This design was run with modified .lib files in place of the original ASAP7 PDK's. Gate delays, capacitances and power were changed (see the excerpt below), so these are not the results of the original ASAP7. The PDK's .lef, .gds and wire RC files are unchanged.

==> src/rtl/fir_pkg.sv <==
`default_nettype none
// ============================================================================
// Module   : fir_pkg
// Brief    : Shared defaults, window FSM states and sample rounding helper.
// Revision : 1.0
// ============================================================================
package fir_pkg;

  localparam int NTAPS_DEF   = 64;
  localparam int IN_W_DEF    = 24;
  localparam int DATA_W_DEF  = 16;
  localparam int ROUND_MAX_W = 32;

  typedef enum logic [1:0] {
    CLEAR   = 2'd0,
    IDLE    = 2'd1,
    PRESENT = 2'd2,
    BUSY    = 2'd3
  } win_state_t;

  // Round half up on a width-bit signed field, saturating only at the
  // positive rail; the caller keeps the low width bits of the result.
  function automatic logic [ROUND_MAX_W-1:0] round_sat(
    input logic [ROUND_MAX_W-1:0] field,
    input logic                   round_bit,
    input int                     width
  );
    logic [ROUND_MAX_W-1:0] max_pos;
    max_pos = (ROUND_MAX_W'(1) << (width - 1)) - ROUND_MAX_W'(1);
    if ((field == max_pos) && round_bit) begin
      return max_pos;
    end
    return field + ROUND_MAX_W'(round_bit);
  endfunction

endpackage
`default_nettype wire

==> src/rtl/fir_window_ram.sv <==
`default_nettype none
// ============================================================================
// Module   : fir_window_ram
// Brief    : Simple dual-port 1W/1R sample RAM with registered read port.
// Revision : 1.0
// ============================================================================
module fir_window_ram #(
  parameter  int DEPTH  = 64,
  parameter  int DATA_W = 16,
  localparam int ADDR_W = $clog2(DEPTH)
) (
  input  logic              clk,
  input  logic              reset,
  input  logic              wr_en,
  input  logic [ADDR_W-1:0] wr_addr,
  input  logic [DATA_W-1:0] wr_data,
  input  logic [ADDR_W-1:0] rd_addr,
  output logic [DATA_W-1:0] rd_data
);

  logic [DATA_W-1:0] mem_q [DEPTH];
  logic [DATA_W-1:0] rd_data_d;
  logic [DATA_W-1:0] rd_data_q;

  always_comb begin
    rd_data_d = mem_q[rd_addr];
  end

  // Storage has no reset so it can map onto block RAM; only the output
  // register is cleared.
  always_ff @(posedge clk) begin
    if (wr_en) begin
      mem_q[wr_addr] <= wr_data;
    end
  end

  always_ff @(posedge clk) begin
    if (reset) begin
      rd_data_q <= '0;
    end else begin
      rd_data_q <= rd_data_d;
    end
  end

  assign rd_data = rd_data_q;

endmodule
`default_nettype wire

==> src/rtl/fir_window_buffer.sv <==
`default_nettype none
// ============================================================================
// Module   : fir_window_buffer
// Brief    : Circular sample window for the FIR MAC engine, with freeze
//            handshake, one-deep skid register and sticky overrun flag.
// Revision : 1.0
// ============================================================================
module fir_window_buffer
  import fir_pkg::*;
#(
  parameter  int NTAPS  = NTAPS_DEF,
  parameter  int IN_W   = IN_W_DEF,
  parameter  int DATA_W = DATA_W_DEF,
  localparam int IDX_W  = $clog2(NTAPS)
) (
  input  logic              clk,
  input  logic              reset,
  input  logic [IN_W-1:0]   sample_in,
  input  logic              sample_valid,
  output logic              win_valid,
  input  logic              win_ack,
  input  logic              fir_done,
  input  logic [IDX_W-1:0]  tap_idx,
  output logic [DATA_W-1:0] tap_sample,
  output logic              overrun,
  input  logic              overrun_clr
);

  win_state_t        state_q, state_d;
  logic [IDX_W-1:0]  wr_ptr_q, wr_ptr_d;
  logic [IDX_W-1:0]  newest_ptr_q, newest_ptr_d;
  logic [IDX_W-1:0]  clr_cnt_q, clr_cnt_d;
  logic              pend_v_q, pend_v_d;
  logic [DATA_W-1:0] pend_data_q, pend_data_d;
  logic              overrun_q, overrun_d;
  logic              win_valid_q, win_valid_d;
  logic              overrun_set;

  logic              ram_we;
  logic [IDX_W-1:0]  ram_waddr;
  logic [DATA_W-1:0] ram_wdata;
  logic [IDX_W-1:0]  tap_addr;

  logic [DATA_W-1:0] top_field;
  logic              round_bit;
  logic [DATA_W-1:0] conv_sample;

  assign top_field   = sample_in[IN_W-1 -: DATA_W];
  assign round_bit   = sample_in[IN_W-DATA_W-1];
  assign conv_sample = DATA_W'(round_sat(ROUND_MAX_W'(top_field), round_bit, DATA_W));

  generate
    if (IN_W - DATA_W >= 2) begin : g_unused_lsbs
      logic unused_lsbs;
      assign unused_lsbs = ^sample_in[IN_W-DATA_W-2:0];
    end
  endgenerate

  // Tap 0 is the newest sample; older taps walk backwards around the ring.
  assign tap_addr = newest_ptr_q - tap_idx;

  always_comb begin
    state_d      = state_q;
    wr_ptr_d     = wr_ptr_q;
    newest_ptr_d = newest_ptr_q;
    clr_cnt_d    = clr_cnt_q;
    pend_v_d     = pend_v_q;
    pend_data_d  = pend_data_q;
    overrun_set  = 1'b0;
    ram_we       = 1'b0;
    ram_waddr    = wr_ptr_q;
    ram_wdata    = conv_sample;

    unique case (state_q)
      CLEAR: begin
        ram_we    = 1'b1;
        ram_waddr = clr_cnt_q;
        ram_wdata = '0;
        clr_cnt_d = clr_cnt_q + 1'b1;
        if (clr_cnt_q == IDX_W'(NTAPS - 1)) begin
          state_d = IDLE;
        end
        if (sample_valid) begin
          overrun_set = 1'b1;
        end
      end
      IDLE: begin
        if (sample_valid) begin
          ram_we       = 1'b1;
          newest_ptr_d = wr_ptr_q;
          wr_ptr_d     = wr_ptr_q + 1'b1;
          state_d      = PRESENT;
        end
      end
      PRESENT: begin
        if (sample_valid) begin
          if (pend_v_q) begin
            overrun_set = 1'b1;
          end else begin
            pend_v_d    = 1'b1;
            pend_data_d = conv_sample;
          end
        end
        if (win_ack) begin
          state_d = BUSY;
        end
      end
      BUSY: begin
        if (fir_done) begin
          state_d = PRESENT;
          if (pend_v_q) begin
            // Parked sample commits first; a simultaneous arrival takes its slot.
            ram_we       = 1'b1;
            ram_wdata    = pend_data_q;
            newest_ptr_d = wr_ptr_q;
            wr_ptr_d     = wr_ptr_q + 1'b1;
            if (sample_valid) begin
              pend_data_d = conv_sample;
            end else begin
              pend_v_d = 1'b0;
            end
          end else if (sample_valid) begin
            ram_we       = 1'b1;
            newest_ptr_d = wr_ptr_q;
            wr_ptr_d     = wr_ptr_q + 1'b1;
          end else begin
            state_d = IDLE;
          end
        end else if (sample_valid) begin
          if (pend_v_q) begin
            overrun_set = 1'b1;
          end else begin
            pend_v_d    = 1'b1;
            pend_data_d = conv_sample;
          end
        end
      end
      default: begin
        state_d = CLEAR;
      end
    endcase

    overrun_d   = (overrun_q & ~overrun_clr) | overrun_set;
    win_valid_d = (state_d == PRESENT);
  end

  always_ff @(posedge clk) begin
    if (reset) begin
      state_q      <= CLEAR;
      wr_ptr_q     <= '0;
      newest_ptr_q <= '0;
      clr_cnt_q    <= '0;
      pend_v_q     <= 1'b0;
      pend_data_q  <= '0;
      overrun_q    <= 1'b0;
      win_valid_q  <= 1'b0;
    end else begin
      state_q      <= state_d;
      wr_ptr_q     <= wr_ptr_d;
      newest_ptr_q <= newest_ptr_d;
      clr_cnt_q    <= clr_cnt_d;
      pend_v_q     <= pend_v_d;
      pend_data_q  <= pend_data_d;
      overrun_q    <= overrun_d;
      win_valid_q  <= win_valid_d;
    end
  end

  fir_window_ram #(
    .DEPTH  (NTAPS),
    .DATA_W (DATA_W)
  ) u_ram (
    .clk     (clk),
    .reset   (reset),
    .wr_en   (ram_we),
    .wr_addr (ram_waddr),
    .wr_data (ram_wdata),
    .rd_addr (tap_addr),
    .rd_data (tap_sample)
  );

  assign win_valid = win_valid_q;
  assign overrun   = overrun_q;

endmodule
`default_nettype wire

==> config.mk <==
export PLATFORM = asap7
export DESIGN_NAME = fir_window_buffer
export DESIGN_NICKNAME = d
export VERILOG_FILES = /design/src/rtl/fir_pkg.sv /design/src/rtl/fir_window_ram.sv /design/src/rtl/fir_window_buffer.sv
export SDC_FILE = /design/constraint.sdc
export NUM_CORES = 1
export LEC_CHECK = 0
export ABC_AREA = 0
export BC_NLDM_LIB_FILES = /design/modified/asap7sc7p5t_AO_RVT_FF_nldm_211120.lib /design/modified/asap7sc7p5t_INVBUF_RVT_FF_nldm_220122.lib /design/modified/asap7sc7p5t_OA_RVT_FF_nldm_211120.lib /design/modified/asap7sc7p5t_SIMPLE_RVT_FF_nldm_211120.lib /design/modified/asap7sc7p5t_SEQ_RVT_FF_nldm_220123.lib
export BUFFER_PORTS_ARGS = -buffer_cell BUFx2_ASAP7_75t_R
export CORE_MARGIN = 1
export CORE_UTILIZATION = 50
export CORNER = BC
export DETAILED_ROUTE_END_ITERATION = 10
export PLACE_DENSITY = 0.79
export SLEW_MARGIN = 10
export SYNTH_ARGS = -nofsm -noshare
export SYNTH_HDL_FRONTEND = slang
export SYNTH_SLANG_ARGS = --single-unit
==> constraint.sdc <==
# times in ps, capacitances in fF
create_clock -name clk -period 780 [get_ports clk]
set_input_delay 39 -clock clk [delete_from_list [all_inputs] [get_ports clk]]
set_output_delay 39 -clock clk [all_outputs]
set_load 0.5 [all_outputs]
==> asap7_excerpts/config.mk <==
# Excerpt of asap7/config.mk
# The design's config.mk overrides what is set with ?=.
export DONT_USE_CELLS          = *x1p*_ASAP7* *xp*_ASAP7*
export DONT_USE_CELLS          += SDF* ICG*
export MIN_ROUTING_LAYER       ?= M2
export MIN_CLK_ROUTING_LAYER   ?= M4
export MAX_ROUTING_LAYER       ?= M7
==> asap7_excerpts/tech.lef <==
# Excerpt of asap7/lef/asap7_tech_1x_201209.lef
LAYER M1
  TYPE ROUTING ;
  DIRECTION VERTICAL ;
  PITCH 0.036 ;
  WIDTH 0.018 ;
END M1
LAYER M2
  TYPE ROUTING ;
  DIRECTION HORIZONTAL ;
  WIDTH 0.018 ;
  PITCH 0.045 0.036 ;
END M2
LAYER M3
  TYPE ROUTING ;
  DIRECTION VERTICAL ;
  PITCH 0.036 ;
  WIDTH 0.018 ;
END M3
LAYER M4
  TYPE ROUTING ;
  DIRECTION HORIZONTAL ;
  PITCH 0.048 ;
  WIDTH 0.024 ;
END M4
LAYER M5
  TYPE ROUTING ;
  DIRECTION VERTICAL ;
  PITCH 0.048 ;
  WIDTH 0.024 ;
END M5
LAYER M6
  TYPE ROUTING ;
  DIRECTION HORIZONTAL ;
  PITCH 0.064 ;
  WIDTH 0.032 ;
END M6
LAYER M7
  TYPE ROUTING ;
  DIRECTION VERTICAL ;
  PITCH 0.064 ;
  WIDTH 0.032 ;
  TYPE ROUTING ;
  DIRECTION VERTICAL ;
END M7
# Excerpt of asap7/lef/asap7sc7p5t_28_R_1x_220121a.lef
SITE asap7sc7p5t
  CLASS CORE ;
  SIZE 0.054 BY 0.270 ;
END asap7sc7p5t
==> asap7_excerpts/setRC.tcl <==
# Excerpt of asap7/setRC.tcl
# Resistance in kohm and capacitance in fF, per um of wire. Final timing uses extracted values instead.
set_layer_rc -layer M2 -resistance 4.62311E-02 -capacitance 1.84542E-01
set_layer_rc -layer M3 -resistance 3.63251E-02 -capacitance 1.53955E-01
set_layer_rc -layer M4 -resistance 2.03083E-02 -capacitance 1.89434E-01
set_layer_rc -layer M5 -resistance 1.93005E-02 -capacitance 1.71593E-01
set_layer_rc -layer M6 -resistance 1.18619E-02 -capacitance 1.76146E-01
set_layer_rc -layer M7 -resistance 1.25311E-02 -capacitance 1.47030E-01
set_wire_rc -signal -resistance 3.23151E-02 -capacitance 1.73323E-01
set_wire_rc -clock -resistance 5.13971E-02 -capacitance 1.44549E-01
==> asap7_excerpts/modified/cells.lib <==
/* modified .lib: these are not the original PDK's values */
/* Excerpt of the modified library that the flow read. It holds, for a selection of cell families,
   the type with the most instances after synthesis of the first run. It also covers part of the
   worst setup path after synthesis of the first run. Some of that path's arcs have their delay
   table, with only the index points near the path's slews and loads. Of an arc's conditions, only
   those that set its delay on the path are kept. Further tables are examples, with their first few
   index points only. All files have the units and conditions of the first. Other cells, attributes
   and tables are omitted. */
/* /design/modified/asap7sc7p5t_AO_RVT_FF_nldm_211120.lib (modified) */
library (asap7sc7p5t_AO_RVT_FF_nldm_211120) {
  delay_model : table_lookup;
  capacitive_load_unit (1,ff);
  leakage_power_unit : "1pW";
  time_unit : "1ps";
  voltage_unit : "1V";
  input_threshold_pct_fall : 50;
  input_threshold_pct_rise : 50;
  nom_voltage : 0.77;
  output_threshold_pct_fall : 50;
  output_threshold_pct_rise : 50;
  slew_lower_threshold_pct_fall : 10;
  slew_lower_threshold_pct_rise : 10;
  slew_upper_threshold_pct_fall : 90;
  slew_upper_threshold_pct_rise : 90;
  lu_table_template (delay_template_7x7_x1) {
    variable_1 : input_net_transition;
    variable_2 : total_output_net_capacitance;
  }
  cell (AO21x1_ASAP7_75t_R) {
    area : 0.08748;
    leakage_power () {
      value : 59.0509;
    }
    pin (Y) {
      direction : output;
      function : "(A1 * A2) + (B)";
      max_capacitance : 46.08;
      timing () {
        related_pin : "A2";
        timing_sense : positive_unate;
        timing_type : combinational;
        cell_fall (delay_template_7x7_x1) {
          index_1 ("5, 10, 20, 40");
          index_2 ("0.72, 1.44");
          values ( \
            "21.3624, 24.7919", \
            "23.5338, 26.9502", \
            "27.6356, 31.0999", \
            "33.4491, 37.0128" \
          );
        }
      }
    }
    pin (A1) {
      direction : input;
      capacitance : 0.694409;
    }
    pin (A2) {
      direction : input;
      capacitance : 0.710274;
    }
    pin (B) {
      direction : input;
      capacitance : 0.710599;
    }
  }
}
/* /design/modified/asap7sc7p5t_INVBUF_RVT_FF_nldm_220122.lib (modified) */
library (asap7sc7p5t_INVBUF_RVT_FF_nldm_211120) {
  lu_table_template (delay_template_7x7_x1) {
    variable_1 : input_net_transition;
    variable_2 : total_output_net_capacitance;
  }
  cell (BUFx2_ASAP7_75t_R) {
    area : 0.0729;
    leakage_power () {
      value : 36.531;
    }
    pin (Y) {
      direction : output;
      function : "A";
      max_capacitance : 92.16;
      timing () {
        related_pin : "A";
        timing_sense : positive_unate;
        timing_type : combinational;
        cell_rise (delay_template_7x7_x1) {
          index_1 ("10, 20, 40");
          index_2 ("5.76, 11.52");
          values ( \
            "36.3746, 49.9522", \
            "41.1135, 54.6891", \
            "47.7587, 61.4639" \
          );
        }
      }
    }
    pin (A) {
      direction : input;
      capacitance : 0.559731;
    }
  }
  cell (INVx1_ASAP7_75t_R) {
    area : 0.04374;
    leakage_power () {
      value : 16.6343;
    }
    pin (Y) {
      direction : output;
      function : "!A";
      max_capacitance : 46.08;
      timing () {
        related_pin : "A";
        timing_sense : negative_unate;
        timing_type : combinational;
        cell_fall (delay_template_7x7_x1) {
          index_1 ("40, 80");
          index_2 ("2.88, 5.76");
          values ( \
            "28.6023, 41.6923", \
            "36.7521, 54.5092" \
          );
        }
      }
    }
    pin (A) {
      direction : input;
      capacitance : 0.704227;
    }
  }
}
/* /design/modified/asap7sc7p5t_OA_RVT_FF_nldm_211120.lib (modified) */
library (asap7sc7p5t_OA_RVT_FF_nldm_211120) {
  lu_table_template (delay_template_7x7_x1) {
    variable_1 : input_net_transition;
    variable_2 : total_output_net_capacitance;
  }
  power_lut_template (power_template_7x7_x1) {
    variable_1 : input_transition_time;
    variable_2 : total_output_net_capacitance;
  }
  cell (OA21x2_ASAP7_75t_R) {
    area : 0.10206;
    leakage_power () {
      value : 69.8519;
    }
    pin (Y) {
      direction : output;
      function : "(A1 * B) + (A2 * B)";
      max_capacitance : 92.16;
      timing () {
        related_pin : "B";
        timing_sense : positive_unate;
        timing_type : combinational;
        when : "(A1 * A2)";
        cell_fall (delay_template_7x7_x1) {
          index_1 ("20, 40, 80");
          index_2 ("1.44, 2.88, 5.76");
          values ( \
            "28.368, 31.8254, 37.8771", \
            "35.8956, 39.5033, 45.7104", \
            "46.3708, 50.2631, 56.68" \
          );
        }
      }
      internal_power () {
        related_pin : "B";
        when : "(!A1 * A2)";
        rise_power (power_template_7x7_x1) {
          index_1 ("5, 10");
          index_2 ("1.44, 2.88");
          values ( \
            "0.227733, 0.238272", \
            "0.221545, 0.231384" \
          );
        }
      }
    }
    pin (A1) {
      direction : input;
      capacitance : 0.828598;
    }
    pin (A2) {
      direction : input;
      capacitance : 0.868977;
    }
    pin (B) {
      direction : input;
      capacitance : 0.85267;
    }
  }
}
/* /design/modified/asap7sc7p5t_SIMPLE_RVT_FF_nldm_211120.lib (modified) */
library (asap7sc7p5t_SIMPLE_RVT_FF_nldm_250407) {
  lu_table_template (delay_template_7x7) {
    variable_1 : input_net_transition;
    variable_2 : total_output_net_capacitance;
  }
  power_lut_template (power_template_7x7) {
    variable_1 : input_transition_time;
    variable_2 : total_output_net_capacitance;
  }
  cell (AND2x2_ASAP7_75t_R) {
    area : 0.08748;
    cell_leakage_power : 63.9726;
    leakage_power () {
      value : 63.9726;
    }
    pin (Y) {
      direction : output;
      function : "(A * B)";
      max_capacitance : 92.16;
      timing () {
        related_pin : "B";
        timing_sense : positive_unate;
        timing_type : combinational;
        cell_fall (delay_template_7x7) {
          index_1 ("40, 80, 160");
          index_2 ("1.44, 2.88, 5.76");
          values ( \
            "37.7274, 41.5178, 47.8181", \
            "48.608, 52.6926, 59.3211", \
            "64.2157, 68.8099, 75.8464" \
          );
        }
      }
    }
    pin (A) {
      direction : input;
      capacitance : 0.797393;
    }
    pin (B) {
      direction : input;
      capacitance : 0.813586;
    }
  }
  cell (FAx1_ASAP7_75t_R) {
    area : 0.20412;
    cell_leakage_power : 61.0806;
    leakage_power () {
      value : 61.0806;
    }
    pin (CON) {
      direction : output;
      function : "(!A * !B) + (!A * !CI) + (!B * !CI)";
      max_capacitance : 46.08;
      timing () {
        related_pin : "CI";
        timing_sense : negative_unate;
        timing_type : combinational;
        when : "(A * !B)";
        cell_fall (delay_template_7x7) {
          index_1 ("10, 20, 40");
          index_2 ("0.72, 1.44");
          values ( \
            "12.9361, 16.1226", \
            "15.959, 19.2461", \
            "20.0271, 24.3602" \
          );
        }
      }
    }
    pin (SN) {
      direction : output;
      function : "(A * B * !CI) + (A * !B * CI) + (!A * B * CI) + (!A * !B * !CI)";
      max_capacitance : 46.08;
    }
    pin (A) {
      direction : input;
      capacitance : 2.10458;
    }
    pin (B) {
      direction : input;
      capacitance : 2.30924;
    }
    pin (CI) {
      direction : input;
      capacitance : 1.70083;
    }
  }
  cell (NAND2x1_ASAP7_75t_R) {
    area : 0.08748;
    cell_leakage_power : 29.9393;
    leakage_power () {
      value : 29.9393;
    }
    pin (Y) {
      direction : output;
      function : "(!A) + (!B)";
      max_capacitance : 46.08;
      timing () {
        related_pin : "A";
        timing_sense : negative_unate;
        timing_type : combinational;
        cell_rise (delay_template_7x7) {
          index_1 ("5, 10, 20");
          index_2 ("0.72, 1.44, 2.88");
          values ( \
            "11.1671, 14.0504, 19.655", \
            "13.5273, 16.4278, 22.0706", \
            "17.7038, 21.1549, 27.0202" \
          );
        }
      }
      internal_power () {
        related_pin : "B";
        rise_power (power_template_7x7) {
          index_1 ("5, 10, 20");
          index_2 ("0.72, 1.44, 2.88");
          values ( \
            "0.383308, 0.41908, 0.45181", \
            "0.3496, 0.380635, 0.416734", \
            "0.337683, 0.356249, 0.381158" \
          );
        }
      }
    }
    pin (A) {
      direction : input;
      capacitance : 1.40267;
    }
    pin (B) {
      direction : input;
      capacitance : 1.40471;
    }
  }
  cell (NOR2x1_ASAP7_75t_R) {
    area : 0.08748;
    cell_leakage_power : 17.8904;
    leakage_power () {
      value : 17.8904;
    }
    pin (Y) {
      direction : output;
      function : "(!A * !B)";
      max_capacitance : 46.08;
      timing () {
        related_pin : "A";
        timing_sense : negative_unate;
        timing_type : combinational;
        cell_rise (delay_template_7x7) {
          index_1 ("5, 10");
          index_2 ("0.72, 1.44");
          values ( \
            "10.228, 13.0756", \
            "12.0652, 15.0037" \
          );
        }
      }
    }
    pin (A) {
      direction : input;
      capacitance : 1.04586;
    }
    pin (B) {
      direction : input;
      capacitance : 1.06002;
    }
  }
  cell (OR3x1_ASAP7_75t_R) {
    area : 0.08748;
    cell_leakage_power : 37.1314;
    leakage_power () {
      value : 37.1314;
    }
    pin (Y) {
      direction : output;
      function : "(A) + (B) + (C)";
      max_capacitance : 46.08;
    }
    pin (A) {
      direction : input;
      capacitance : 0.634084;
    }
    pin (B) {
      direction : input;
      capacitance : 0.594791;
    }
    pin (C) {
      direction : input;
      capacitance : 0.62688;
    }
  }
  cell (OR4x1_ASAP7_75t_R) {
    area : 0.10206;
    pin (Y) {
      direction : output;
      function : "(A) + (B) + (C) + (D)";
      max_capacitance : 46.08;
      timing () {
        related_pin : "B";
        timing_sense : positive_unate;
        timing_type : combinational;
        cell_fall (delay_template_7x7) {
          index_1 ("10, 20");
          index_2 ("0.72, 1.44");
          values ( \
            "29.8698, 33.3492", \
            "32.4597, 35.9303" \
          );
        }
      }
    }
    pin (A) {
      direction : input;
      capacitance : 0.637222;
    }
    pin (B) {
      direction : input;
      capacitance : 0.595236;
    }
    pin (C) {
      direction : input;
      capacitance : 0.593964;
    }
    pin (D) {
      direction : input;
      capacitance : 0.61153;
    }
  }
  cell (XNOR2x2_ASAP7_75t_R) {
    area : 0.16038;
    cell_leakage_power : 78.7262;
    leakage_power () {
      value : 78.7262;
    }
    pin (Y) {
      direction : output;
      function : "(A * B) + (!A * !B)";
      max_capacitance : 92.16;
      timing () {
        related_pin : "A";
        timing_sense : non_unate;
        timing_type : combinational;
        cell_rise (delay_template_7x7) {
          index_1 ("5, 10, 20");
          index_2 ("1.44, 2.88, 5.76");
          values ( \
            "33.1765, 36.8043, 43.3176", \
            "35.0251, 38.6616, 45.1683", \
            "38.2606, 41.8925, 48.416" \
          );
        }
      }
    }
    pin (A) {
      direction : input;
      capacitance : 1.13635;
    }
    pin (B) {
      direction : input;
      capacitance : 1.06506;
    }
  }
}
/* /design/modified/asap7sc7p5t_SEQ_RVT_FF_nldm_220123.lib (modified) */
library (asap7sc7p5t_SEQ_RVT_FF_nldm_220123) {
  lu_table_template (delay_template_7x7) {
    variable_1 : input_net_transition;
    variable_2 : total_output_net_capacitance;
  }
  power_lut_template (passive_power_template_7x1) {
    variable_1 : input_transition_time;
  }
  cell (DFFHQNx1_ASAP7_75t_R) {
    area : 0.2916;
    leakage_power () {
      value : 87.4048;
    }
    pin (QN) {
      direction : output;
      function : "IQN";
      max_capacitance : 46.08;
      timing () {
        related_pin : "CLK";
        timing_sense : non_unate;
        timing_type : rising_edge;
        cell_fall (delay_template_7x7) {
          index_1 ("5, 10, 20");
          index_2 ("2.88, 5.76");
          values ( \
            "47.3847, 57.4851", \
            "49.1283, 59.2276", \
            "52.2176, 62.3202" \
          );
        }
      }
    }
    pin (CLK) {
      direction : input;
      capacitance : 0.53767;
      internal_power () {
        when : "(!D * !QN)";
        fall_power (passive_power_template_7x1) {
          index_1 ("5, 10");
          values ( \
            "1.05841, 1.04987" \
          );
        }
      }
    }
    pin (D) {
      direction : input;
      capacitance : 0.639991;
    }
    ff (IQN,IQNN) {
      clocked_on : "CLK";
      next_state : "!D";
    }
  }
}
Results with the modified .lib:
Word-level counts from Yosys, hierarchy flattened
Memories as Yosys holds them, arrays and structs flattened. A register that Yosys moved wholly into a read port is not among the register bits.
Cells that the tools add are included.
{"block": "op_classes", "n_addsub": 4, "multipliers": 0, "n_div": 0, "magnitude_cmp": 0, "eq_ne": 9, "shift": 0, "n_mux": 41, "bitwise_logic": 3, "reduce_logical": 6}
{"op": "$mux 16", "n": 8}
{"op": "$pmux 16 s2", "n": 2}
{"op": "$mux 6", "n": 7}
{"op": "$pmux 6 s2", "n": 2}
{"op": "$add 16x1->16", "n": 1}
{"op": "$eq 16x15->1 const B", "n": 1}
{"op": "$add 6x1->6 const B", "n": 2}
{"op": "$mux 1", "n": 12}
{"op": "$mux 2", "n": 6}
{"op": "$pmux 2 s4", "n": 1}
{"op": "$eq 2x2->1 const B", "n": 3}
{"op": "$eq 6x6->1 const B", "n": 1}
{"op": "$ne 3x3->1 const B", "n": 2}
{"op": "$pmux 1 s3", "n": 2}
{"op": "$sub 6x6->6", "n": 1}
{"op": "$reduce_bool 2->1", "n": 2}
{"op": "$reduce_and 3->1", "n": 1}
{"op": "$eq 2x1->1 const B", "n": 1}
{"op": "$logic_not 2->1", "n": 1}
{"op": "$ne 2x2->1 const B", "n": 1}
{"op": "$pmux 1 s2", "n": 1}
{"op": "$reduce_and 2->1", "n": 1}
{"op": "$and 1x1->1", "n": 1}
{"op": "$logic_and 1x1->1", "n": 1}
{"op": "other kinds (2)", "n": 2}
{"block": "word_totals", "reg_bits": 39, "latchBits": 0, "mem_bits_rw": 1024, "romBits": 0, "inputBits": 36, "output_inout_bits": 18, "wordCells": 72, "memories": 1}
{"name": "u_ram.mem_q", "words": 64, "width": 16, "rd": 1, "rd_clocked_by_memory_dff": 1, "write_ports": 1, "line": "fir_window_ram.sv:21", "source": "logic [DATA_W-1:0] mem_q [DEPTH];"}

Depth between registers and ports, before layout
Gate-level depths: netlist of the first run.
{"block": "depth", "ltp_word": 8, "ltp_mapped": 14, "mapped_depth_nobuf": 12}

By module
A second synthesis of the first run with hierarchy kept.
{"block": "unflattened", "cells_unflattened": 5650, "area_unflattened_um2": 722.920}
{"module": "fir_window_ram", "n_inst": 1, "cells_per_inst": 5299, "area_each_um2": 679.005, "seq_area_each_um2": 303.264}
{"module": "fir_window_buffer", "n_inst": 1, "cells_per_inst": 351, "area_each_um2": 43.915, "seq_area_each_um2": 11.372}

Worst setup path after synthesis of the first run
No wires, ideal clock.
{"block": "synth_path", "kind": "reg2reg", "start": "register newest_ptr_q[0]", "end": "register u_ram.rd_data_q[11], in the netlist u_ram.rd_data[11], read port of u_ram.mem_q", "arrival_ps": 496.9, "required_ps": 767.0, "setup_slack_ps": 270.1, "path_stages_with_launch": 15, "n_path_buf": 2, "path_cell_list": "DFFHQNx1 -> AND2x2 -> MAJx2 -> MAJx2 -> INVx1 -> FAx1 -> INVx1 -> FAx1 -> BUFx2 -> INVx1 -> AND2x2 -> BUFx2 -> OA21x2 -> OR4x1 -> AO21x1"}
{"block": "synth_between", "elab_chain_len": 1}
{"element": "start, declared", "line": "fir_window_buffer.sv:31", "source": "logic [IDX_W-1:0] newest_ptr_q, newest_ptr_d;"}
{"element": "start signal, assigned", "line": "fir_window_buffer.sv:160", "source": "newest_ptr_q <= newest_ptr_d;"}
{"element": "$sub 6x6->6", "line": "fir_window_buffer.sv:60", "source": "assign tap_addr = newest_ptr_q - tap_idx;"}
{"element": "end, declared", "line": "fir_window_ram.sv:23", "source": "logic [DATA_W-1:0] rd_data_q;"}
Every way passes these cells.
A chain may end at the register's enable or synchronous reset.

Worst setup path in the final report of the first run
{"block": "layout_path", "start": "register state_q[1]", "end": "memory u_ram.mem_q[49][2]"}
{"block": "layout_between", "elab_chain_len": 4, "word_cells_on_any_way": 8, "cone_classes": "eq/ne: 2; mux: 5; reduce/logical: 1"}
{"element": "start, declared", "line": "fir_window_buffer.sv:29", "source": "win_state_t state_q, state_d;"}
{"element": "start signal, assigned", "line": "fir_window_buffer.sv:158", "source": "state_q <= state_d;"}
{"element": "$eq 2x2->1, or another cell as far along", "line": "fir_window_buffer.sv:74", "source": "unique case (state_q)"}
{"element": "$pmux 1 s3", "line": "fir_window_buffer.sv:74"}
{"element": "$mux 1", "line": "fir_window_ram.sv:32", "source": "if (wr_en) begin"}
{"element": "$mux 1 (not written as such)", "line": "fir_window_ram.sv:33", "source": "mem_q[wr_addr] <= wr_data;"}
{"element": "end, declared", "line": "fir_window_ram.sv:21"}
Several ways; a longest one is shown, not always the timed one.

Use of the excerpt's cells after synthesis of the first run
{"lib_cell": "OA21x2", "n": 1114, "total_area_um2": 113.695}
{"lib_cell": "NAND2x1", "n": 1086, "total_area_um2": 95.003}
{"lib_cell": "DFFHQNx1", "n": 1079, "total_area_um2": 314.636}
{"lib_cell": "AO21x1", "n": 533, "total_area_um2": 46.627}
{"lib_cell": "BUFx2", "n": 390, "total_area_um2": 28.431}
{"lib_cell": "AND2x2", "n": 291, "total_area_um2": 25.457}
{"lib_cell": "INVx1", "n": 231, "total_area_um2": 10.104}
{"lib_cell": "OR3x1", "n": 77, "total_area_um2": 6.736}
{"lib_cell": "NOR2x1", "n": 36, "total_area_um2": 3.149}
{"lib_cell": "OR4x1", "n": 33, "total_area_um2": 3.368}
{"lib_cell": "XNOR2x2", "n": 13, "total_area_um2": 2.085}
{"lib_cell": "FAx1", "n": 3, "total_area_um2": 0.612}
{"lib_cell": "other types (31)", "n": 811, "total_area_um2": 94.683}
{"lib_cell": "all cells", "n": 5697, "total_area_um2": 744.586}

Cell delays on the worst setup path before layout of the first run
No wires, ideal clock.
{"block": "synth_launch", "kind": "reg2reg", "launch_clk_at_ps": 0.0}
{"lib_cell": "DFFHQNx1", "arc": "CLK to QN", "edges": "rise to fall", "input_slew_ps": 0.0, "fanout": 4, "output_load_fF": 3.79, "cell_delay_ps": 48.8, "out_arrival_ps": 48.8}
{"lib_cell": "AND2x2", "arc": "A to Y", "edges": "fall to fall", "input_slew_ps": 33.1, "fanout": 2, "output_load_fF": 2.81, "cell_delay_ps": 40.8, "out_arrival_ps": 89.6}
{"lib_cell": "MAJx2", "arc": "C to Y", "edges": "fall to fall", "input_slew_ps": 17.9, "fanout": 1, "output_load_fF": 1.11, "cell_delay_ps": 23.1, "out_arrival_ps": 112.7}
{"lib_cell": "MAJx2", "arc": "C to Y", "edges": "fall to fall", "input_slew_ps": 9.2, "fanout": 1, "output_load_fF": 0.70, "cell_delay_ps": 20.1, "out_arrival_ps": 132.7}
{"lib_cell": "INVx1", "arc": "A to Y", "edges": "fall to rise", "input_slew_ps": 8.1, "fanout": 1, "output_load_fF": 1.70, "cell_delay_ps": 13.5, "out_arrival_ps": 146.2}
{"lib_cell": "FAx1", "arc": "CI to CON", "edges": "rise to fall", "input_slew_ps": 18.9, "fanout": 1, "output_load_fF": 0.70, "cell_delay_ps": 15.6, "out_arrival_ps": 161.8}
{"lib_cell": "INVx1", "arc": "A to Y", "edges": "fall to rise", "input_slew_ps": 23.5, "fanout": 1, "output_load_fF": 1.70, "cell_delay_ps": 20.0, "out_arrival_ps": 181.8}
{"lib_cell": "FAx1", "arc": "CI to CON", "edges": "rise to fall", "input_slew_ps": 24.6, "fanout": 1, "output_load_fF": 1.14, "cell_delay_ps": 18.9, "out_arrival_ps": 200.8}
{"lib_cell": "FAx1", "arc": "CON to SN", "edges": "fall to rise", "input_slew_ps": 26.7, "fanout": 1, "output_load_fF": 0.56, "cell_delay_ps": 13.8, "out_arrival_ps": 214.6}
{"lib_cell": "BUFx2", "arc": "A to Y", "edges": "rise to rise", "input_slew_ps": 25.4, "fanout": 9, "output_load_fF": 7.94, "cell_delay_ps": 48.1, "out_arrival_ps": 262.7}
{"lib_cell": "INVx1", "arc": "A to Y", "edges": "rise to fall", "input_slew_ps": 46.6, "fanout": 7, "output_load_fF": 5.40, "cell_delay_ps": 42.1, "out_arrival_ps": 304.7}
{"lib_cell": "AND2x2", "arc": "B to Y", "edges": "fall to fall", "input_slew_ps": 54.1, "fanout": 7, "output_load_fF": 5.62, "cell_delay_ps": 51.6, "out_arrival_ps": 356.3}
{"lib_cell": "BUFx2", "arc": "A to Y", "edges": "fall to fall", "input_slew_ps": 29.4, "fanout": 10, "output_load_fF": 8.43, "cell_delay_ps": 52.0, "out_arrival_ps": 408.3}
{"lib_cell": "OA21x2", "arc": "B to Y", "edges": "fall to fall", "input_slew_ps": 42.2, "fanout": 1, "output_load_fF": 0.60, "cell_delay_ps": 34.4, "out_arrival_ps": 442.7}
{"lib_cell": "OR4x1", "arc": "B to Y", "edges": "fall to fall", "input_slew_ps": 11.7, "fanout": 1, "output_load_fF": 0.71, "cell_delay_ps": 30.3, "out_arrival_ps": 472.9}
{"lib_cell": "AO21x1", "arc": "A2 to Y", "edges": "fall to fall", "input_slew_ps": 11.9, "fanout": 1, "output_load_fF": 0.64, "cell_delay_ps": 23.9, "out_arrival_ps": 496.9}
{"block": "synth_path_end", "arrival_ps": 496.9, "required_ps": 767.0, "setup_slack_ps": 270.1}

Results with the modified .lib:
==> impl_metrics.yaml, run 1 <==
status:
  status: "finished clean"
worst_hold_path:
  worstHoldPathCells: 5
  holdCritStartpoint: "fir_done"
  hold_end: "pend_data_q[14]"
  hold_class: "input port to flip-flop"
synth:
  synth_area_per_cell_um2: 0.131
  dominantRegCellSynth: "DFFHQNx1"
  synthCells: 5697
  synth.ff_latch_count: 1079
  synthesis.area_um2: 745
  synthArstFlopShare: 0
  syn-num-nets: 5736
  yosys_warnings: 1
  ys_types: 43
  yosysSeqAreaShare: 0.423
cells_and_area:
  area_growth_pct: 2.44
  diodes: 0
  post_route_cells_drive_above_1_share: 0.380
  num-nets-final: 5545
clock_network:
  clockRootBuffer: "BUFx8"
  cts_resized: 0
  path_clk_slew_ps: 27
  clock-sinks: 1079
  hold_buffers: 59
  ctsHtreeMaxLevel: 2
  cts_tree: "built"
  cts_inserted_buffers: 55
  postCtsSetupBuffers: 0
  clock_path_buffers: 3
  clk_latency_ps: 162
global_route:
  grt_usage: 0.112
  grt_max_degree: 72
  overflow: 0
  grt_pass1_vias: 43800
  grt_first_pass_wirelength_mm: 24.1
die:
  ioPinCount: 54
  fp-row-count: 142
  die_w_um: 40.6
  die-area_um2: 1650
  die_y_um: 40.6
  core_area_um2: 1480
  start_util: 0.504
route:
  remaining_drc_errors: 0
  routed_wl_mm: 15.9
  route.m3.wl_mm: 7.47
  m2Wirelength_mm: 6.30
  wire_per_inst_um: 2.69
  drtPass1Iterations: 6
  ant_nets: 0
  top_layer: "M7"
  wl_m4_mm: 1.93
  initialDrtViolationCount: 1258
  viasPerCell: 8.49
  via_count: 50200
timing:
  maxSlewHeadroom: 0.147
  finalSetupTns_ps: 0
  setup-violations-final: 0
  skew_ps: 19.2
  fin_crit_ps: 708
  hold_viol: 0
  rsz0062_at_grt: "no"
  slew_viol_final: 0
  whs_ps: 13.7
  worst_pin_slew_ps: 273
  finalCritPeriodShare: 0.908
  fmax_mhz: 1410
setup_path:
  path_class: "flip-flop to flip-flop"
  r2r_end: "u_ram.mem_q[49][2]"
  critPathLaunchType: "flip-flop"
  worst_setup_path_end_kind: "flip-flop"
  r2r_slack_ps: 72
  crit_fanout: 32
  critPathRequiredTime_ps: 919
  worstPathArrival_ps: 847
  worstReg2RegStart: "state_q[1]"
  reg2reg_depth: 7
place:
  place_congestion: 0.580
  place.port_buffers: 46
  dp_hpwl_mm: 9.99
power:
  powerDensity_nw_per_um2: 8380
  power.leakage_nw: 307
  ir_drop_mv: 3.95
flow_run:
  drv_cap: 0
[stage by stage]
stage | instances | setup WS, ps | instance area, um2 | total power [mW] | utilization
floorplan | 5697 | 270 | 745 | 4.66 | -
detailed placement | 5746 | 112 | 736 | 4.77 | 0.498
finish | 5907 | 71.8 | 763 | 6.39 | 0.516
CTS | 5907 | 92.9 | 763 | 6.39 | 0.516
global route | 5907 | 63.6 | 763 | 6.49 | 0.516
global placement | 5746 | 120 | 736 | 4.77 | 0.498
[final cells by class]
cell class | count | area, um2
Clock inverter | 30 | 3.35
Clock buffer | 72 | 18.7
Tap cell | 356 | 10.4
Multi-Input combinational cell | 3855 | 378
Fill cell | 6894 | 716
Inverter | 231 | 10.2
Timing Repair Buffer | 284 | 27.1
Sequential cell | 1079 | 315
[report_power, final]
| part | leakage [nW] | internal [mW] | total [mW] | switching, mW |
|---|---|---|---|---|
| Combinational | 213 | 0.593 | 1.05 | 0.460 |
| Clock | 8.66 | 0.958 | 1.73 | 0.768 |
| Sequential | 85.0 | 3.47 | 3.61 | 0.143 |
[cell families after synthesis]
family                     Yosys count  synth area share
adders and majority gates            5           0.00117
DFF                               1079             0.423
and+or+nand+nor                   1780             0.214
xor gates and xnor gates            19           0.00409
buffers and inverters              763            0.0727
AOI/OAI and AO/OA                 2051             0.285
[metal layers]
| metal | up-vias | track usage |
|---|---|---|
| M1 | 18900 | - |
| M2 | 28100 | 0.292 |
| M3 | 3070 | 0.220 |
| M4 | 171 | 0.0241 |
| M5 | 4 | 0.0112 |
| M6 | 2 | 0 |
| M7 | - | 0.000368 |
[placed cells by master (no fill, tap or decap), drive strengths merged, types with 4 or more instances in the layout]
| master | synthesis | layout |
|---|---|---|
| AOI21 | 40 | 40 |
| OAI21 | 6 | 6 |
| AND4 | 18 | 18 |
| INV | 231 | 257 |
| OA211 | 202 | 202 |
| AO21 | 533 | 533 |
| AOI221 | 4 | 4 |
| AOI211 | 4 | 4 |
| OR3 | 78 | 78 |
| BUF | 532 | 356 |
| CKINVDC | 0 | 4 |
| NOR2 | 36 | 36 |
| OR5 | 33 | 33 |
| OAI22 | 138 | 138 |
| OR2 | 9 | 9 |
| NAND2 | 1102 | 1102 |
| OR4 | 33 | 33 |
| AND2 | 301 | 301 |
| OA21 | 1114 | 1114 |
| DFFHQN | 1079 | 1079 |
| AO32 | 4 | 4 |
| XOR2 | 6 | 6 |
| AND3 | 165 | 165 |
| AND5 | 4 | 4 |
| XNOR2 | 13 | 13 |
[worst max-delay path: stages (launching register included)]
cell	delay (ps)
DFFHQNx1	100
INVx1	45
AND3x1	78
OA211x2	89
AND2x2	93
NAND2x2	164
NOR2x1	47
AOI21x1	30
[Yosys cell counts (all sizes together) (18+ instances only)]
library cell | count | area share
OR5 | 33 | 0.0052
AO21 | 533 | 0.063
AND3 | 165 | 0.019
OA21 | 1114 | 0.15
AND2 | 301 | 0.036
INV | 231 | 0.014
OR4 | 33 | 0.0045
NAND2 | 1102 | 0.13
DFFHQN | 1079 | 0.42
AOI21 | 40 | 0.0063
OA211 | 202 | 0.032
BUF | 532 | 0.059
AND4 | 18 | 0.0025
NOR2 | 36 | 0.0042
OAI22 | 138 | 0.027
OR3 | 78 | 0.0092
[worst max-delay path by stage]
stage                    start                 end  slack, ps
5_1_grt             state_q[1]  u_ram.mem_q[49][0]         64
6_report            state_q[1]  u_ram.mem_q[49][2]         72
3_3_place_gp        state_q[1]  u_ram.mem_q[49][5]        120
2_1_floorplan  newest_ptr_q[0]   u_ram.rd_data[11]        270
3_5_place_dp        state_q[1]  u_ram.mem_q[49][2]        112
4_1_cts             state_q[1]  u_ram.mem_q[49][2]         93
[registers in the layout, summed over array words and instances, names as in the netlist, 2 cells and up]
register / flops
wr_ptr_q: 6
pend_data_q: 16
u_ram.rd_data: 16
clr_cnt_q: 6
newest_ptr_q: 6
state_q: 2
u_ram.mem_q: 1024
No activity file was read; power rests on OpenSTA's default activity.
==> run 2, diff against run 1 <==
--- a/config.mk
+++ b/config.mk
@@ -12,7 +12,7 @@
 export CORE_UTILIZATION = 50
 export CORNER = BC
 export DETAILED_ROUTE_END_ITERATION = 10
-export PLACE_DENSITY = 0.79
+export PLACE_DENSITY = 0.81
 export SLEW_MARGIN = 10
 export SYNTH_ARGS = -nofsm -noshare
 export SYNTH_HDL_FRONTEND = slang
==> constraint.sdc (replaced) <==
# times in ps, capacitances in fF
create_clock -name clk -period 575 [get_ports clk]
set_input_delay 28.75 -clock clk [delete_from_list [all_inputs] [get_ports clk]]
set_output_delay 28.75 -clock clk [all_outputs]
set_load 0.5 [all_outputs]
Results with the modified .lib:
==> run 2 against run 1 <==
Register-to-register slack worse by 66 ps. Cell area is 2.1% higher. Sequential share of layout area is 0.85 points lower. Largest power group unchanged.
==> impl_metrics.yaml, run 2 (synthesis results as in run 1) <==
cells_and_area:
  final_common_cell: "OA21x2"
  fill_cells: 6815
  seqCellArea_um2: 315
  diodes: 0
  area_growth_pct: 4.60
  num-nets-final: 5689
  fin_util: 0.527
  multi_input_area_um2: 378
  post_route_cells_drive_above_1_share: 0.395
  largest_register_ffs: 1024
  final_cell_mix: "OA21x2, DFFHQNx1, NAND2x1"
  stdcell_area_um2: 779
  top_register: "u_ram.mem_q"
power:
  power.leakage_nw: 318
  ir_drop_mv: 4.68
  powerDensity_nw_per_um2: 11200
place:
  dpl_worst_slack_ps: 28.3
  post_dp_cell_area_um2: 752
  dp_hpwl_mm: 10.8
  place.port_buffers: 46
  place_congestion: 0.595
global_route:
  grt_usage: 0.116
  overflow: 0
  grt_max_degree: 62
  grt_pass1_vias: 44100
  grt_first_pass_wirelength_mm: 24.7
route:
  wire_per_inst_um: 2.72
  viasPerCell: 8.37
  drtPass1Iterations: 4
  initialDrtViolationCount: 1275
  via_count: 50600
  ant_nets: 0
  remaining_drc_errors: 0
  wl_m4_mm: 2.19
  m2Wirelength_mm: 6.18
  route.m3.wl_mm: 7.87
  routed_wl_mm: 16.4
clock_network:
  clk_latency_ps: 156
  clock-sinks: 1079
  clock_path_buffers: 3
  cts_inserted_buffers: 56
  ctsHtreeMaxLevel: 2
  cts_tree: "built"
  path_clk_slew_ps: 29
  clockRootBuffer: "BUFx8"
setup_path:
  path_class: "flip-flop to flip-flop"
  critPathTopFamily: "compound AO/OA/AOI/OAI gates"
  worst_setup_path_end_kind: "flip-flop"
  crit_chain: "AND2x2 > FAx1 > BUFx6f > BUFx6f > OA211x2 > OR3x1 > AO21x1 > AND4x1 > AO21x1"
  critPathRequiredTime_ps: 719
  critPathLaunchType: "flip-flop"
  crit_path_max_incr_delay_ps: 76
  cp.buffers_inverters: 2
  startpoint: "newest_ptr_q[0]"
  worstPathArrival_ps: 713
  crit_fanout: 35
  worstReg2RegStart: "newest_ptr_q[0]"
  slowest_stage: "BUFx6f"
timing:
  worst_pin_slew_ps: 222
  rsz0062_at_grt: "no"
  setup-violations-final: 0
  hold_viol: 0
  fin_crit_ps: 569
  maxSlewHeadroom: 0.305
  finalCritPeriodShare: 0.989
  skew_ps: 17.9
  fmax_mhz: 1760
  finalSetupTns_ps: 0
  layout_setup_ws_ps: 6.27
  slew_viol_final: 0
worst_hold_path:
  hold_class: "input port to flip-flop"
  holdCritStartpoint: "sample_in[14]"
die:
  fp-row-count: 142
  start_util: 0.504
  die_y_um: 40.6
  die_w_um: 40.6
  die-area_um2: 1650
  ioPinCount: 54
  core_area_um2: 1480
status:
  status: "finished clean"
flow_run:
  drv_cap: 0
==> run 2: cell types whose count changed in the layout (fill, tap and decap cells not counted), sizes merged <==
cell and change:
CKINVDC -4, BUF +149, INV -3
==> run 2: cell type report <==
cell class / count / share of cell area
Multi-Input combinational cell: 3855 / 0.486
Sequential cell: 1079 / 0.404
Timing Repair Buffer: 427 / 0.0564
Clock buffer: 78 / 0.0252
Tap cell: 356 / 0.0133
Inverter: 231 / 0.0130
Clock inverter: 23 / 0.00227
==> run 2: stage by stage <==
| stage | instances | hold WS (ps) | total power, mW |
|---|---|---|---|
| detailed placement | 5880 | 47.5 | 6.50 |
| CTS | 6049 | 1.95 | 8.69 |
| floorplan | 5697 | 46.1 | 6.32 |
| global route | 6049 | 9.63 | 8.84 |
| finish | 6049 | 15.9 | 8.70 |
| global placement | 5880 | 46.9 | 6.49 |
==> run 2: repair_timing <==
item,CTS,global route
resized for setup,0,3
setup buffers,0,0
endpoints found under the hold margin,31,0
endpoints found under the setup margin,0,6
hold buffers,68,0
==> run 2: final timing paths <==
| check | to | slack, ps | depth (start not counted) |
|---|---|---|---|
| worst min-delay path | pend_data_q[6] | 16 | 6 |
| worst max register to register | u_ram.rd_data[2] | 6 | 9 |
| worst max-delay path | u_ram.rd_data[2] | 6 | 9 |
| worst min register to register | u_ram.mem_q[52][2] | 49 | 1 |
==> run 2: where the power goes <==
group	switching (mW)	internal, mW
clock	1.03	1.32
combinational	0.638	0.813
sequential	0.195	4.71
total	1.86	6.84
==> run 2: worst reg2reg max path: stages, from the launching register on <==
cell and delay [ps]:
DFFHQNx1 59, AND2x2 43, FAx1 58, BUFx6f 54
BUFx6f 109, OA211x2 97, OR3x1 31, AO21x1 38
AND4x1 38, AO21x1 31
==> run 2: metal layers <==
layer,part of all wire,vias up,track usage
M1,-,19200,-
M2,0.38,28100,0.290
M7,0,-,0
M6,0.00024,0,0
M5,0.012,4,0.0111
M3,0.48,3241,0.231
M4,0.13,168,0.0322
==> run 3, diff against run 2 <==
--- a/config.mk
+++ b/config.mk
@@ -12,7 +12,7 @@
 export CORE_UTILIZATION = 50
 export CORNER = BC
 export DETAILED_ROUTE_END_ITERATION = 10
-export PLACE_DENSITY = 0.81
+export PLACE_DENSITY = 0.79
 export SLEW_MARGIN = 10
 export SYNTH_ARGS = -nofsm -noshare
 export SYNTH_HDL_FRONTEND = slang
==> constraint.sdc (replaced) <==
# times in ps, capacitances in fF
create_clock -name clk -period 570 [get_ports clk]
set_input_delay 28.5 -clock clk [delete_from_list [all_inputs] [get_ports clk]]
set_output_delay 28.5 -clock clk [all_outputs]
set_load 0.5 [all_outputs]
Results with the modified .lib:
==> run 3 against run 2 <==
Global-route usage shrank 0.091 points. First-iteration DRC count shrank 12%. Final cell count grew 0.28%. Critical path depth is the same. Largest power group unchanged. Non-clock buffer count grew 15. Register-to-register slack gained 2 ps. Largest cell class unchanged. Clock skew shrank 0.16 ps. Routed wire length shrank 1.2%. Hold slack is essentially flat. Critical path type unchanged. Sequential share of layout area shrank 0.14 points.
==> impl_metrics.yaml, run 3 (synthesis results as in run 1) <==
timing:
  setup-violations-final: 0
  slew_viol_final: 0
  fmax_mhz: 1780
  hold_viol: 0
  finalSetupTns_ps: 0
  maxSlewHeadroom: 0.282
  worst_pin_slew_ps: 230
  finalCritPeriodShare: 0.985
  skew_ps: 17.7
  fin_crit_ps: 562
  layout_setup_ws_ps: 8.42
  rsz0062_at_grt: "no"
clock_network:
  clockRootBuffer: "BUFx8"
  clk_latency_ps: 159
  ctsHtreeMaxLevel: 2
  clock_path_buffers: 3
  cts_inserted_buffers: 56
  postCtsSetupBuffers: 0
  cts_tree: "built"
  path_clk_slew_ps: 28
  clock-sinks: 1079
cells_and_area:
  diodes: 0
  final_common_cell: "OA21x2"
  final_cell_mix: "OA21x2, DFFHQNx1, NAND2x1"
  multi_input_area_um2: 379
  area_growth_pct: 4.95
  seqCellArea_um2: 315
  stdcell_area_um2: 781
  largest_register_ffs: 1024
  num-nets-final: 5705
  instances_no_fill: 6066
  post_route_cells_drive_above_1_share: 0.397
  fill_cells: 7024
  top_register: "u_ram.mem_q"
die:
  die_y_um: 40.6
  core_area_um2: 1480
  die_w_um: 40.6
  die-area_um2: 1650
  start_util: 0.504
  fp-row-count: 142
  ioPinCount: 54
route:
  wl_m4_mm: 2.12
  viasPerCell: 8.36
  m2Wirelength_mm: 6.27
  routed_wl_mm: 16.2
  ant_nets: 0
  route.m3.wl_mm: 7.64
  initialDrtViolationCount: 1116
  wire_per_inst_um: 2.68
  drtPass1Iterations: 4
  remaining_drc_errors: 0
  via_count: 50700
power:
  swShare: 0.216
  p_seq_frac: 0.562
  p_int_mw: 6.90
  power.leakage_nw: 319
  power_frac_comb: 0.166
  power.share.clock: 0.272
  p_switching_mw: 1.90
  powerDensity_nw_per_um2: 11300
  ir_drop_mv: 4.49
setup_path:
  worst_setup_path_end_kind: "flip-flop"
  crit_fanout: 27
  r2r_end: "u_ram.mem_q[48][5]"
  worstPathArrival_ps: 700
  critPathLaunchType: "flip-flop"
  path_common_cell: "NAND2x2"
  crit_path_max_incr_delay_ps: 81
  critPathRequiredTime_ps: 709
  crit_chain: "NAND2x2 > BUFx3 > AO21x1 > OA211x2 > AND2x4 > NAND2x2 > BUFx6f > NOR2x1 > AOI21x1"
  reg2reg_depth: 9
  slowest_stage: "DFFHQNx1"
  path_class: "flip-flop to flip-flop"
  worstReg2RegStart: "state_q[0]"
  r2r_slack_ps: 8
global_route:
  grt_max_degree: 66
  grt_usage: 0.115
  grt_pass1_vias: 44800
  overflow: 0
  grt_first_pass_wirelength_mm: 24.7
place:
  dp_hpwl_mm: 10.8
  place_congestion: 0.581
  post_dp_cell_area_um2: 754
  place.port_buffers: 46
  dpl_worst_slack_ps: 24.4
  dpl.cell_count: 5887
status:
  status: "finished clean"
worst_hold_path:
  hold_end: "pend_data_q[4]"
  holdCritStartpoint: "sample_in[12]"
  hold_class: "input port to flip-flop"
  worstHoldPathCells: 6
flow_run:
  drv_cap: 0
## run 3: changes by cell type in the layout (fill, tap and decap cells not counted), moves of 2 or more
cell	change
BUFx6f	+15
INVx2	+9
BUFx3	-7
BUFx4f	-6
INVx4	+3
INVx5	+2
INVx6	-2
## run 3: per-layer routing
metal	up-vias	track usage
M7	-	0
M6	0	0
M5	2	0.0117
M4	164	0.0275
M3	3181	0.226
M2	28200	0.295
M1	19200	-
## run 3: power by group through the flow
| stage | clock network (mW) | logic [mW] | registers, mW |
|---|---|---|---|
| final | 2.40 | 1.46 | 4.95 |
| after global placement | 0 | 1.43 | 5.12 |
| after detailed placement | 0 | 1.44 | 5.12 |
| after floorplan | 0 | 1.27 | 5.10 |
| after CTS | 2.40 | 1.46 | 4.94 |
| after global routing | 2.48 | 1.51 | 4.96 |
## run 3: worst max-delay path by stage
stage,depth (start not counted),to,slack (ps),from
6_report,9,u_ram.mem_q[48][5],8,state_q[0]
3_3_place_gp,7,u_ram.mem_q[12][9],30,state_q[0]
4_1_cts,7,u_ram.mem_q[12][1],6,state_q[0]
3_5_place_dp,7,u_ram.mem_q[12][10],24,state_q[0]
2_1_floorplan,14,u_ram.rd_data[11],60,newest_ptr_q[0]
5_1_grt,9,u_ram.mem_q[48][5],0.3,state_q[0]
## run 3: final cells by class
class / count / area share
multi-input cells: 3856 / 0.484
flip-flops and latches: 1079 / 0.403
repair buffers: 442 / 0.0586
clock buffers: 65 / 0.0239
well taps: 356 / 0.0133
inverters: 231 / 0.0130
clock inverters: 37 / 0.00424
## run 3: timing repair
action	4_1_cts	5_1_grt
gates resized for setup	0	1
setup endpoints to repair	0	13
hold endpoints to repair	33	0
hold buffers	76	0
## run 3: critical path: cells and delay by family, from the launching register on
kind	cells	cell delay, ps
flip-flops	1	81
AO/OA/AOI/OAI	3	115
buffers and inverters	2	107
AND/OR/NAND/NOR	4	212
## run 3: per-stage QoR
| step | hold slack (ps) | utilization | power (mW) |
|---|---|---|---|
| floorplan | 46.1 | - | 6.37 |
| global placement | 47.0 | 0.510 | 6.55 |
| detailed placement | 47.5 | 0.510 | 6.56 |
| CTS | 1.57 | 0.529 | 8.80 |
| global route | 11.7 | 0.529 | 8.95 |
| finish | 15.9 | 0.529 | 8.80 |
